File: src/rtl/rx_sync_ctrl.sv
`default_nettype none
// ============================================================================
// Module   : rx_sync_ctrl
// Brief    : 8b10b comma alignment, running-disparity check and lock/LOS FSM.
//            Optional macro RX_LOS_COUNT_EN adds los_cnt_o (SYNC->HUNT count).
// Revision : 1.0
// ============================================================================
module rx_sync_ctrl #(
  parameter int COMMA_CNT = 3,
  parameter int ERR_MAX   = 4,
  parameter int GOOD_CLR  = 4
) (
  input  logic       clk_i,
  input  logic       rst_ni,
  input  logic [9:0] raw_i,
  input  logic       raw_valid_i,
  output logic [9:0] data_o,
  output logic       enable_o,
  output logic       sync_o,
  output logic       comma_o,
  output logic [3:0] slip_o,
`ifdef RX_LOS_COUNT_EN
  output logic [7:0] los_cnt_o,
`endif
  output logic       disp_err_o
);

  localparam logic [6:0] c_COMMA_P   = 7'b0011111;
  localparam logic [6:0] c_COMMA_N   = 7'b1100000;
  localparam logic [4:0] c_COMMA_CNT = 5'(COMMA_CNT);
  localparam logic [4:0] c_ERR_MAX   = 5'(ERR_MAX);
  localparam logic [4:0] c_GOOD_CLR  = 5'(GOOD_CLR);

  typedef enum logic [1:0] {
    S_HUNT   = 2'd0,
    S_VERIFY = 2'd1,
    S_SYNC   = 2'd2
  } state_t;

  state_t     r_state;
  logic [9:0] r_prev;
  logic [9:0] r_data;
  logic       r_rd;
  logic       r_enable;
  logic       r_sync;
  logic       r_comma;
  logic       r_disp_err;
  logic [3:0] r_slip;
  logic [3:0] r_comma_cnt;
  logic [3:0] r_err_cnt;
  logic [3:0] r_good_cnt;
`ifdef RX_LOS_COUNT_EN
  logic [7:0] r_los_cnt;
`endif

  logic [19:0] w_win;
  logic [9:0]  w_word [10];
  logic [9:0]  w_comma;
  logic        w_hunt_hit;
  logic [3:0]  w_hunt_k;
  logic [3:0]  w_sel_k;
  logic [9:0]  w_word_sel;
  logic        w_comma_at;
  logic        w_comma_other;
  logic [3:0]  w_pop;
  logic        w_disp_err;
  logic        w_rd_nxt;
  logic [4:0]  w_comma_inc;
  logic [4:0]  w_err_inc;
  logic [4:0]  w_good_inc;

  assign w_win = {r_prev, raw_i};

  for (genvar k = 0; k < 10; k++) begin : g_off
    assign w_word[k]  = w_win[19-k -: 10];
    assign w_comma[k] = (w_win[19-k -: 7] == c_COMMA_P) || (w_win[19-k -: 7] == c_COMMA_N);
  end

  // Scan downwards so the lowest matching offset is the one left standing.
  always_comb begin
    w_hunt_hit = 1'b0;
    w_hunt_k   = '0;
    for (int k = 9; k >= 0; k--) begin
      if (w_comma[k]) begin
        w_hunt_hit = 1'b1;
        w_hunt_k   = 4'(k);
      end
    end
  end

  assign w_sel_k       = ((r_state == S_HUNT) && w_hunt_hit) ? w_hunt_k : r_slip;
  assign w_word_sel    = w_word[w_sel_k];
  assign w_comma_at    = w_comma[w_sel_k];
  assign w_comma_other = |(w_comma & ~(10'd1 << r_slip));
  assign w_pop         = 4'($countones(w_word_sel));
  assign w_comma_inc   = {1'b0, r_comma_cnt} + 5'd1;
  assign w_err_inc     = {1'b0, r_err_cnt} + 5'd1;
  assign w_good_inc    = {1'b0, r_good_cnt} + 5'd1;

  // r_rd: 1 = positive running disparity.
  always_comb begin
    w_disp_err = 1'b1;
    w_rd_nxt   = r_rd;
    case (w_pop)
      4'd5: w_disp_err = 1'b0;
      4'd6: begin
        w_disp_err = r_rd;
        w_rd_nxt   = 1'b1;
      end
      4'd4: begin
        w_disp_err = ~r_rd;
        w_rd_nxt   = 1'b0;
      end
      default: w_rd_nxt = (w_pop > 4'd5);
    endcase
  end

  always_ff @(posedge clk_i or negedge rst_ni) begin
    if (!rst_ni) begin
      r_state     <= S_HUNT;
      r_prev      <= '0;
      r_data      <= '0;
      r_rd        <= 1'b0;
      r_enable    <= 1'b0;
      r_sync      <= 1'b0;
      r_comma     <= 1'b0;
      r_disp_err  <= 1'b0;
      r_slip      <= '0;
      r_comma_cnt <= '0;
      r_err_cnt   <= '0;
      r_good_cnt  <= '0;
`ifdef RX_LOS_COUNT_EN
      r_los_cnt   <= '0;
`endif
    end else begin
      r_enable   <= 1'b0;
      r_comma    <= 1'b0;
      r_disp_err <= 1'b0;
      if (raw_valid_i) begin
        r_prev  <= raw_i;
        r_data  <= w_word_sel;
        r_comma <= w_comma_at;
        case (r_state)
          S_HUNT: begin
            if (w_hunt_hit) begin
              r_slip      <= w_hunt_k;
              r_comma_cnt <= 4'd1;
              r_rd        <= w_rd_nxt;
              if (c_COMMA_CNT == 5'd1) begin
                r_state    <= S_SYNC;
                r_sync     <= 1'b1;
                r_err_cnt  <= '0;
                r_good_cnt <= '0;
              end else begin
                r_state <= S_VERIFY;
              end
            end
          end
          S_VERIFY: begin
            r_rd       <= w_rd_nxt;
            r_disp_err <= w_disp_err;
            if (w_comma_other || w_disp_err) begin
              r_state <= S_HUNT;
            end else if (w_comma_at) begin
              r_comma_cnt <= w_comma_inc[3:0];
              if (w_comma_inc >= c_COMMA_CNT) begin
                r_state    <= S_SYNC;
                r_sync     <= 1'b1;
                r_err_cnt  <= '0;
                r_good_cnt <= '0;
              end
            end
          end
          S_SYNC: begin
            r_enable   <= 1'b1;
            r_rd       <= w_rd_nxt;
            r_disp_err <= w_disp_err;
            if (w_disp_err || w_comma_other) begin
              r_good_cnt <= '0;
              if (w_err_inc >= c_ERR_MAX) begin
                r_state   <= S_HUNT;
                r_sync    <= 1'b0;
                r_err_cnt <= '0;
`ifdef RX_LOS_COUNT_EN
                if (r_los_cnt != 8'hFF) r_los_cnt <= r_los_cnt + 8'd1;
`endif
              end else begin
                r_err_cnt <= w_err_inc[3:0];
              end
            end else if (w_good_inc >= c_GOOD_CLR) begin
              r_good_cnt <= '0;
              if (r_err_cnt != 4'd0) r_err_cnt <= r_err_cnt - 4'd1;
            end else begin
              r_good_cnt <= w_good_inc[3:0];
            end
          end
          default: r_state <= S_HUNT;
        endcase
      end
    end
  end

  assign data_o     = r_data;
  assign enable_o   = r_enable;
  assign sync_o     = r_sync;
  assign comma_o    = r_comma;
  assign slip_o     = r_slip;
  assign disp_err_o = r_disp_err;
`ifdef RX_LOS_COUNT_EN
  assign los_cnt_o  = r_los_cnt;
`endif

endmodule

`default_nettype wire

File: config.mk
export PLATFORM = asap7
export DESIGN_NAME = rx_sync_ctrl
export DESIGN_NICKNAME = d
export VERILOG_FILES = /design/src/rtl/rx_sync_ctrl.sv
export SDC_FILE = /design/constraint.sdc
export NUM_CORES = 1
export LEC_CHECK = 0
export BUFFER_PORTS_ARGS = -buffer_cell BUFx2_ASAP7_75t_R
export CAP_MARGIN = 40
export CORE_MARGIN = 1
export CORE_UTILIZATION = 61
export CORNER = WC
export DETAILED_ROUTE_END_ITERATION = 10
export GPL_TIMING_DRIVEN = 0
export PLACE_DENSITY = 0.82
export SETUP_SLACK_MARGIN = 40.0
export SYNTH_ARGS = -nofsm -noshare
export SYNTH_HDL_FRONTEND = slang
export SYNTH_SLANG_ARGS = --single-unit
File: constraint.sdc
# times in ps, capacitances in fF
create_clock -name clk_i -period 2900 [get_ports clk_i]
set_input_delay 725 -clock clk_i [delete_from_list [all_inputs] [get_ports clk_i]]
set_output_delay 725 -clock clk_i [all_outputs]
set_load 5 [all_outputs]
After elaboration in Yosys (flattened, before gate mapping)
Cells that the tools add are included.
{ "classes": {"n_addsub": 13, "n_lt_le_gt_ge": 6, "n_eq_ne": 35, "shift": 1, "muxes": 63, "bitwise": 4, "n_reduce_logical": 26} }
{ "ops": {"columns": ["operator", "count"], "rows": [
  ["$mux 4", 23],
  ["$eq 7x5->1 const B", 10],
  ["$eq 7x7->1 const B", 10],
  ["$bmux 10 s4", 1],
  ["$pmux 4 s2", 3],
  ["$mux 1", 22],
  ["$mux 10", 2],
  ["$add 4x1->5 const B", 3],
  ["$reduce_and 7->1", 2],
  ["$eq 4x3->1 const B", 3],
  ["$mux 2", 6],
  ["$ne 2x2->1 const B", 6],
  ["$ne 3x3->1 const B", 4],
  ["$logic_or 1x1->1", 11],
  ["$add 1x1->2", 5],
  ["$and 10x10->10", 1],
  ["$ge 5x3->1 const B", 2],
  ["$not 10->10", 1],
  ["$reduce_and 5->1", 2],
  ["$reduce_or 10->1", 1],
  ["$shl 1x4->10 const A", 1],
  ["$add 2x2->3", 2],
  ["$pmux 1 s3", 2],
  ["$pmux 2 s3", 1],
  ["20 further kinds", 24]
]} }
{ "totals": {"reg_bits": 43, "out_inout_bits": 18, "word_cells": 160} }

Longest topological paths before layout
Gate-level depths: netlist of the first run.
{ "logic_depth": {"depth_word": 27, "depth_mapped": 35, "depth_no_buf": 28} }

Least setup slack after synthesis of the first run
No wires, ideal clock.
{ "synth_path": {"kind": "input to register", "start": "input raw_i[7]", "end": "register r_err_cnt[0]", "setup_ps": 33.0, "t_arrival_ps": 2246.8, "required_ps": 2867.0, "slack_ps": 620.2, "path_stages": 30, "path_cell_list": "BUFx6f OR4x1 OR4x1 AND2x2 AND2x2 AO31x2 NAND2x2 NAND2x1 BUFx2 AO21x1 OR2x2 OA211x2 AO21x1 AOI22x1 FAx1 FAx1 FAx1 AND2x2 FAx1 INVx1 AND3x1 OA221x2 OR3x2 OA21x2 BUFx6f AO32x1 BUFx6f OAI21x1 AO32x1 BUFx3"} }
{ "synth_via": {"elab_chain_cells": 27} }
{ "synth_lines": {"columns": ["element", "line", "rtl"], "rows": [
  ["from (decl)", "15", "input logic [9:0] raw_i,"],
  ["$eq 7x5->1 or $eq 7x7->1 (tied branches)", "76", "assign w_comma[k] = (w_win[19-k -: 7] == c_COMMA_P) || (w_win[19-k -: 7] == c_COMMA_N);"],
  ["$logic_or 1x1->1", "76", null],
  ["$mux 1 (10 in series)", "84", "if (w_comma[k]) begin"],
  ["$logic_and 1x1->1", "91", "assign w_sel_k = ((r_state == S_HUNT) && w_hunt_hit) ? w_hunt_k : r_slip;"],
  ["$mux 4", "91", null],
  ["$not 4->5 (implied by the code)", "92", "assign w_word_sel = w_word[w_sel_k];"],
  ["$bmux 10 s4", "92", null],
  ["$mux 10 (implied by the code) (2 in series)", "92", null],
  ["$add 1x1->2 (implied by the code)", "95", "assign w_pop = 4'($countones(w_word_sel));"],
  ["$add 2x2->3 (implied by the code)", "95", null],
  ["$add 3x3->4 (implied by the code)", "95", null],
  ["$add 4x2->4 (implied by the code)", "95", null],
  ["$eq 4x3->1", "104", "case (w_pop)"],
  ["$pmux 1 s3", "104", null],
  ["$logic_or 1x1->1", "162, 178", null],
  ["$ne 3x3->1 (no line), or another cell as far along", null, null],
  ["$reduce_and 7->1 (no line) or $pmux 4 s2 (tied branches)", null, null],
  ["to (signal assigned)", "188", "r_err_cnt <= w_err_inc[3:0];"],
  ["to (signal assigned)", "192", "if (r_err_cnt != 4'd0) r_err_cnt <= r_err_cnt - 4'd1;"],
  ["to (decl)", "50", "logic [3:0] r_err_cnt;"]
]} }
Several ways; a longest one is shown, not always the timed one. The select of a mux whose other input is x is not followed.
A chain may end at the register's enable or synchronous reset.

Worst setup path after layout of the first run
{ "layout_path": {"start": "input raw_i[6]", "end": "register r_err_cnt[0]"} }
Same word-level chain as after synthesis.

==> results of run 1 <==
==> critical path: cells and delay by family <==
family	cells	cell delay, ps
simple gates	10	541
buf+inv	5	196
compound gates	10	418
fa+ha+maj	4	518
==> flip-flops by register name (all words and copies together) (netlist names) <==
register,flops
comma_o,1
data_o,10
disp_err_o,1
enable_o,1
r_comma_cnt,4
r_err_cnt,4
r_good_cnt,2
r_prev,10
r_rd,1
r_state,2
slip_o,4
sync_o,1
==> per-layer routing <==
layer | vias up | GRT usage [%]
M7 | - | 0
M6 | 0 | 0
M5 | 0 | 2.77
M4 | 26 | 2.24
M3 | 392 | 24.2
M2 | 2840 | 25.5
M1 | 1925 | -
==> final timing paths <==
path,from,endpoint,slack (ps),cells past startpoint
worst max-delay path,raw_i[6],r_err_cnt[0],552,29
worst min-delay path,r_comma_cnt[3],r_comma_cnt[3],88,1
worst max register to register,r_prev[0],r_err_cnt[0],1070,28
worst min register to register,r_comma_cnt[3],r_comma_cnt[3],88,1
max in group asynchronous,rst_ni,data_o[3],2145,1
min in group asynchronous,rst_ni,enable_o,688,1
==> logic make-up (layout without fill, tap and decap cells) <==
kind of cell | Yosys count | after routing
xor gates and xnor gates | 4 | 4
other | 1 | 41
buffers and inverters | 88 | 124
DFF | 41 | 41
AOI/OAI and AO/OA | 164 | 164
and+or+nand+nor | 204 | 204
adders and majority gates | 7 | 7
==> cells in the mapped netlist, types with 3 or more instances <==
cell type,n
NAND3x1,4
OAI21x1,8
AOI211x1,4
AOI221x1,5
AOI21x1,10
AO22x1,4
AND3x1,39
AO21x1,53
OR2x2,8
FAx1,6
OA211x2,7
OA31x2,3
AO32x1,12
NAND2x1,34
AND2x2,37
AND4x1,12
AND4x2,5
AOI22x1,5
NOR2x1,23
AND5x1,9
DFFASRHQNx1,41
INVx1,50
BUFx6f,13
OR4x1,8
OAI22x1,3
OA21x2,37
OR3x1,14
BUFx2,19
==> cell type report <==
class / count / area, sq um / share of cell area (%)
buffer: 37 / 3.81 / 5.51
clock buffer: 8 / 0.919 / 1.33
inverter: 51 / 2.25 / 3.25
multi-input combinational: 379 / 40.6 / 58.7
sequential: 41 / 15.5 / 22.5
tap: 74 / 2.16 / 3.12
tie: 41 / 1.79 / 2.60
timing repair buffer: 28 / 2.04 / 2.95
==> through the flow <==
step           worst slack [ps]  hold WS [ps]
2_1_floorplan               620          84.3
3_3_place_gp                489          87.1
3_5_place_dp                467          88.3
4_1_cts                     559          87.7
5_1_grt                     500          89.4
6_report                    552          87.8
==> results.json, run 1 <==
{
  "fin_nets": 603,
  "synthAdderAreaFrac_pct": 2.18,
  "synthXorXnorAreaFrac_pct": 1.03,
  "grt_pass1_wl_mm": 2.20,
  "final_util_pct": 68.8,
  "synth_top_area_share_pct": 25.0,
  "num-fill-cells": 562,
  "wirelength_mm": 1.37,
  "cts.htree.levels": 2,
  "yosys.area_share.simple_pct": 31.3,
  "fmax_mhz": 426,
  "io_buffers": 28,
  "gr-usage-all-layers_pct": 11.3,
  "routed-wl-m3_um": 707,
  "ctsHoldBuffers": 0,
  "design.core.area_sq_um": 100,
  "crit_top_cell": "FAx1",
  "globalplace.congestion": 0.574,
  "layout_common_cells": "53 x AO21x1, 52 x BUFx2, 50 x INVx1, 41 x DFFASRHQNx1, 41 x TIEHIx1",
  "final_cell_area_sq_um": 69.1,
  "status": "finished, final reports clean",
  "vias": 5183,
  "synth_cell_types": 53,
  "yosysTopAreaCell": "DFFASRHQNx1",
  "ys_async_sr_fraction_pct": 100,
  "hpwl_mm": 1.05,
  "ant_nets": 0,
  "arrival_ps": 2406,
  "cts_made_buffers": 5,
  "die_h_um": 12.1,
  "synth_compound_area_share_pct": 30.7,
  "setup_violations": 0,
  "max_cap_viol_count": 0,
  "io_pins": 31,
  "ys_seq_area_share_pct": 25.0,
  "cpPeakStageDelay_ps": 168,
  "placed_area_sq_um": 68.2,
  "insertion_delay_ps": 85,
  "synth.area.top_cells": "DFFASRHQNx1 25%, AO21x1 7.5%, OA21x2 6.1%",
  "clk_pin_slew_worst_paths_ps": 54,
  "std_cell_rows": 37,
  "grt_pass1_vias": 4650,
  "first_pass_iters": 4,
  "start_util_pct": 62.0,
  "post-place-cells": 651,
  "synth_area_per_cell_sq_um": 0.122,
  "cts-root-buf": "BUFx2",
  "synth_area_sq_um": 62.2,
  "synthCells": 509,
  "worstPathMaxFanout": 10,
  "drc_errors": 0,
  "finalHoldViolations": 0,
  "period_share_pct": 81.0,
  "cp-start-kind": "input pin",
  "m4_length_um": 146,
  "die_w_um": 12.1,
  "fin_skew_ps": 10.8,
  "critPathCaptureType": "flip-flop",
  "clk_path_buf_depth": 2,
  "fin_tns_setup_ps": 0,
  "drv_slew": 0,
  "cts.sinks": 41,
  "grt_max_degree": 42,
  "cts_setup_buffers": 0,
  "synthFlopType": "DFFASRHQNx1",
  "yosys_warnings": 1,
  "highest_layer": "M5",
  "die_area_sq_um": 146,
  "slew_headroom_pct": 12.0,
  "area_delta_synth_final_pct": 11.0,
  "synth_comb_area_leader": "simple AND/OR/NAND/NOR gates",
  "path_class": "in -> reg",
  "critPathSlowestCell": "FAx1",
  "dr.first_iter.drc_count": 146,
  "rsz0062_at_grt": "no",
  "cp.required_ps": 2959,
  "ys_ff_latch": 41,
  "cts_tree": "done",
  "wl_m2_um": 477,
  "worst_pin_slew_ps": 282,
  "diodes": 0,
  "vias_per_cell": 7.86,
  "fin_cells": 659,
  "final_common_cell": "AO21x1",
  "drive_above_1_share_pct": 33.5,
  "grt-ovfl-total": 0,
  "period_needed_ps": 2348,
  "hp-class": "reg -> reg",
  "wl_per_cell_um": 2.07,
  "cts.repair.resized": 0
}
Power of run 1 is left out: the tool's default activity adds up to more than one toggle a clock period on the data nets, which glitch-free logic cannot reach.
==> run 2: changes to the inputs <==
- ABC_AREA: default -> 1
- CORE_UTILIZATION: 61 -> 56
- PLACE_DENSITY: 0.82 -> 0.79
- clock period: 2900 -> 2110 ps (I/O delays scaled with it)
==> run 2 against run 1 <==
Setup slack got worse by 430 ps. Clock skew shrank 5.0 ps. Synthesized cell count is 13% higher. Via count shrank 2.8%. Synthesized area rose by 7.0%. Register-to-register slack got worse by 660 ps. Utilization is 5.5 points lower. First-iteration DRC count shrank 53%. Sequential cell count did not move. Final cell count increased by 12%. Critical path type unchanged.
==> results.json, run 2 <==
{
  "critPathSlowestCell": "FAx1",
  "wirelength_mm": 1.31,
  "hold_end": "r_err_cnt[3]",
  "ys_async_sr_fraction_pct": 100,
  "vias": 5040,
  "status": "finished, final reports clean",
  "ff2ff_setup_slack_ps": 406,
  "multi_input_area_sq_um": 45.0,
  "gr-usage-all-layers_pct": 9.94,
  "synth_cell_types": 42,
  "cts_made_buffers": 5,
  "cts.htree.levels": 2,
  "insertion_delay_ps": 83,
  "m4_usage_pct": 1.35,
  "wl_per_cell_um": 1.78,
  "fin_cells": 738,
  "design.core.area_sq_um": 117,
  "m4_length_um": 101,
  "synth.most_common_cell": "NOR2x1",
  "start_util_pct": 56.8,
  "final_common_cell": "NOR2x1",
  "synth_area_per_cell_sq_um": 0.116,
  "layout_common_cells": "95 x NOR2x1, 75 x NAND2x1, 66 x AO21x1, 62 x INVx1, 49 x BUFx2",
  "drc_errors": 0,
  "setup_violations": 0,
  "fin_skew_ps": 5.83,
  "final_util_pct": 63.4,
  "vias_per_cell": 6.83,
  "globalplace.congestion": 0.599,
  "cpPeakStageDelay_ps": 108,
  "fin_nets": 676,
  "grt_max_degree": 42,
  "hpwl_mm": 1.07,
  "diodes": 0,
  "die_h_um": 12.9,
  "die_w_um": 12.9,
  "io_pins": 31,
  "min_path_cells": 1,
  "max_cap_viol_count": 0,
  "synth_top_area_share_pct": 23.4,
  "die_area_sq_um": 166,
  "crit_top_cell": "NOR2x1",
  "register_area_sq_um": 15.5,
  "fin_tns_setup_ps": 0,
  "hp-class": "reg -> reg",
  "cts.sinks": 41,
  "cp.required_ps": 2162,
  "area_delta_synth_final_pct": 11.6,
  "r2r-start": "r_prev[3]",
  "drv_slew": 0,
  "m3_usage_pct": 21.0,
  "synthCells": 575,
  "dr.first_iter.drc_count": 69,
  "routed-wl-m3_um": 676,
  "critical_path.n_buffers_inverters": 8,
  "cts_tree": "done",
  "min_from": "r_err_cnt[3]",
  "yosys_warnings": 1,
  "critical-path-top-delay-family": "simple AND/OR/NAND/NOR gates",
  "r2r-end": "r_err_cnt[3]",
  "rsz0062_at_grt": "no",
  "r2r.worst_path.cells": 33,
  "period_needed_ps": 1991,
  "grt_use_m2_pct": 23.9,
  "ys_seq_area_share_pct": 23.4,
  "std_cell_rows": 40,
  "worst_pin_slew_ps": 273,
  "worstPathMaxFanout": 10,
  "first_pass_iters": 4,
  "grt.busiest_layer": "M2",
  "path_class": "in -> reg",
  "cp-start-kind": "input pin",
  "io_buffers": 27,
  "synth.area.top_cells": "DFFASRHQNx1 23%, NOR2x1 12%, NAND2x1 10%",
  "yosysTopAreaCell": "DFFASRHQNx1",
  "grt_pass1_wl_mm": 2.19,
  "arrival_ps": 2043,
  "wl_m2_um": 509,
  "ant_nets": 0,
  "clk_pin_slew_worst_paths_ps": 37,
  "critPathCaptureType": "flip-flop",
  "finalHoldViolations": 0,
  "grt-ovfl-total": 0,
  "clk_path_buf_depth": 2,
  "slew_headroom_pct": 14.7,
  "num-fill-cells": 666,
  "drive_above_1_share_pct": 21.7,
  "synth_common_cells": "95 x NOR2x1, 76 x NAND2x1, 66 x AO21x1",
  "final_cell_area_sq_um": 74.3,
  "placed_area_sq_um": 72.6,
  "cts-root-buf": "BUFx4",
  "grt_pass1_vias": 4611,
  "ys_ff_latch": 41,
  "synth_area_sq_um": 66.6,
  "fmax_mhz": 502,
  "synthFlopType": "DFFASRHQNx1",
  "post-place-cells": 722,
  "period_share_pct": 94.3
}
## run 2: cell types whose count changed after synthesis, moves of 10 or more
cell,change
OA21x2,-29
AOI21x1,+22
OAI21x1,+37
AND3x1,-27
INVx1,+12
AND2x2,-19
NOR2x1,+72
AO21x1,+13
AND4x1,-10
NAND2x1,+42
NAND2x2,+10
## run 2: through the flow
step	setup WS, ps	hold WS, ps
6_report	119	87.6
3_3_place_gp	-105	85.1
3_5_place_dp	-124	89.5
5_1_grt	48.6	90.8
4_1_cts	51.9	89.0
2_1_floorplan	46.9	81.6
## run 2: cells by family after synthesis
| logic type | synth area share, % |
|---|---|
| buffers and inverters | 9.03 |
| xor gates and xnor gates | 1.20 |
| other | 0.0657 |
| adders and majority gates | 2.04 |
| and+or+nand+nor | 35.2 |
| DFF | 23.4 |
| AOI/OAI and AO/OA | 29.1 |
## run 2: cell type report
type                       count  area share [%]
timing repair buffer          35            3.47
tie                           41            2.41
tap                           80            3.14
inverter                      76            4.89
buffer                        24            3.20
multi-input combinational    433            60.6
sequential                    41            20.9
clock buffer                   8            1.33
## run 2: worst max-delay path by stage
stage,start,end,depth (start not counted)
global placement,raw_i[6],r_err_cnt[1],29
detailed placement,raw_i[6],r_err_cnt[3],29
finish,raw_i[8],r_err_cnt[3],34
CTS,raw_i[6],r_err_cnt[3],31
floorplan,raw_i[8],r_good_cnt[0],30
global route,raw_i[8],r_err_cnt[3],34
## run 2: per-layer routing
| layer | part of all wire [%] | up-vias |
|---|---|---|
| M5 | 1.9 | 0 |
| M4 | 7.7 | 32 |
| M3 | 52 | 265 |
| M7 | 0 | - |
| M2 | 39 | 2763 |
| M1 | - | 1980 |
| M6 | 0 | 0 |
## run 2: repair_timing
item / in CTS / in global routing
gates resized for setup: 0 / 1
setup buffers: 4 / 4
hold buffers: 0 / 0
pin swaps: 2 / 4
setup endpoints to repair: 13 / 13
## run 2: worst register-to-register path, delay by kind of cell (launching register included)
family / cells / stage delay (ps)
DFF: 1 / 149
AOI/OAI and AO/OA: 9 / 326
adders and majority gates: 4 / 403
and+or+nand+nor: 13 / 464
buffers and inverters: 7 / 332
Power of run 2 is left out for the same reason.
==> run 3: changes to the inputs <==
- CORE_UTILIZATION: 56 -> 26
- PLACE_DENSITY: 0.79 -> default
==> run 3 against run 2 <==
Critical path type unchanged. Routed wire length increased by 7.4%. Final cell count up 5.1%. Critical path depth did not move. Critical endpoint is now r_good_cnt[0]. Global-route usage down 4.6 points. Register-to-register slack worse by 7 ps. Largest cell class unchanged. Setup slack worse by 18 ps.
==> results.json, run 3 (synthesized netlist as in run 2, its figures left out) <==
{
  "io_pins": 31,
  "critPathCaptureType": "flip-flop",
  "register_area_sq_um": 15.5,
  "die_area_sq_um": 324,
  "area_delta_synth_final_pct": 13.1,
  "ant_nets": 0,
  "std_cell_rows": 58,
  "gr-usage-all-layers_pct": 5.36,
  "m4_length_um": 100,
  "fin_ws_ps": 101,
  "fmax_mhz": 498,
  "worstPathMaxFanout": 10,
  "multi_input_area_sq_um": 45.0,
  "drc_errors": 0,
  "final_util_pct": 30.2,
  "globalplace.congestion": 0.573,
  "vias_per_cell": 6.44,
  "grt-ovfl-total": 0,
  "cts-root-buf": "BUFx4",
  "vias": 4994,
  "num-fill-cells": 1225,
  "period_needed_ps": 2009,
  "start_util_pct": 26.7,
  "dp_slack_ps": -122,
  "hp-class": "reg -> reg",
  "cts.repair.resized": 0,
  "cts.htree.levels": 2,
  "fin_nets": 678,
  "rsz0062_at_grt": "no",
  "cts_tree": "done",
  "slew_headroom_pct": 12.3,
  "routed-wl-m3_um": 684,
  "cts_made_buffers": 5,
  "final_common_cell": "NOR2x1",
  "setup_violations": 0,
  "die_w_um": 18.0,
  "wl_m2_um": 585,
  "clk_path_buf_depth": 2,
  "fin_skew_ps": 6.67,
  "status": "finished, final reports clean",
  "critPathSlowestCell": "FAx1",
  "clk_pin_slew_worst_paths_ps": 42,
  "path_class": "in -> reg",
  "cpPeakStageDelay_ps": 116,
  "hpwl_mm": 1.15,
  "finalHoldViolations": 0,
  "worst_pin_slew_ps": 281,
  "first_pass_iters": 4,
  "final_cell_area_sq_um": 75.3,
  "design.core.area_sq_um": 249,
  "cts.sinks": 41,
  "grt_max_degree": 42,
  "diodes": 0,
  "wirelength_mm": 1.41,
  "io_buffers": 27,
  "drive_above_1_share_pct": 21.8,
  "period_share_pct": 95.2,
  "max_cap_viol_count": 0,
  "ctsHoldBuffers": 0,
  "cp.required_ps": 2167,
  "grt_pass1_vias": 4450,
  "cp-start-kind": "input pin",
  "layout_common_cells": "95 x NOR2x1, 76 x NAND2x1, 66 x AO21x1, 62 x INVx1, 49 x BUFx2",
  "insertion_delay_ps": 87,
  "arrival_ps": 2066,
  "drv_slew": 0,
  "wl_per_cell_um": 1.82,
  "placed_area_sq_um": 73.7,
  "dr.first_iter.drc_count": 118,
  "grt_pass1_wl_mm": 2.23,
  "die_h_um": 18.0
}
run 3: through the flow:
stage	TNS, ps	hold WS, ps	std cells
final	0	84.2	776
after global routing	0	88.2	776
after CTS	0	84.7	768
after detailed placement	-1381	85.3	758
after global placement	-1357	84.6	758
after floorplan	0	81.6	615
run 3: metal layers:
layer / track usage [%] / share of wire (%)
M2: 12.7 / 42
M3: 10.6 / 49
M4: 1.47 / 7.1
M5: 1.39 / 2.7
M6: 0 / 0
M7: 0 / 0
run 3: final cells by class:
cell class	instances	area share, %
sequential	41	20.7
clock inverter	3	0.349
timing repair buffer	37	3.72
tie	41	2.38
tap	116	4.49
clock buffer	5	0.678
inverter	76	4.82
buffer	24	3.16
multi-input combinational	433	59.7
run 3: what timing repair did:
item | 4_1_cts | 5_1_grt
pin swaps | 1 | 4
hold endpoints to repair | 0 | 0
endpoints found under the setup margin | 13 | 13
setup buffers | 2 | 8
cloned | 0 | 0
run 3: worst max-delay path, delay by kind of cell:
kind,cells,cell delay (ps)
compound gates,9,314
fa+ha+maj,4,416
buf+inv,8,332
simple gates,13,466
run 3: worst paths after layout:
| path | startpoint | to | slack [ps] | cells past startpoint |
|---|---|---|---|---|
| setup / recovery | raw_i[8] | r_good_cnt[0] | 101 | 34 |
| hold / removal | r_err_cnt[3] | r_err_cnt[3] | 84 | 1 |
| setup reg to reg | r_prev[3] | r_good_cnt[0] | 399 | 33 |
| hold reg to reg | r_err_cnt[3] | r_err_cnt[3] | 84 | 1 |
| max in group asynchronous | rst_ni | r_prev[0] | 1554 | 1 |
| min in group asynchronous | rst_ni | r_err_cnt[2] | 491 | 1 |
Power of run 3 is left out for the same reason.
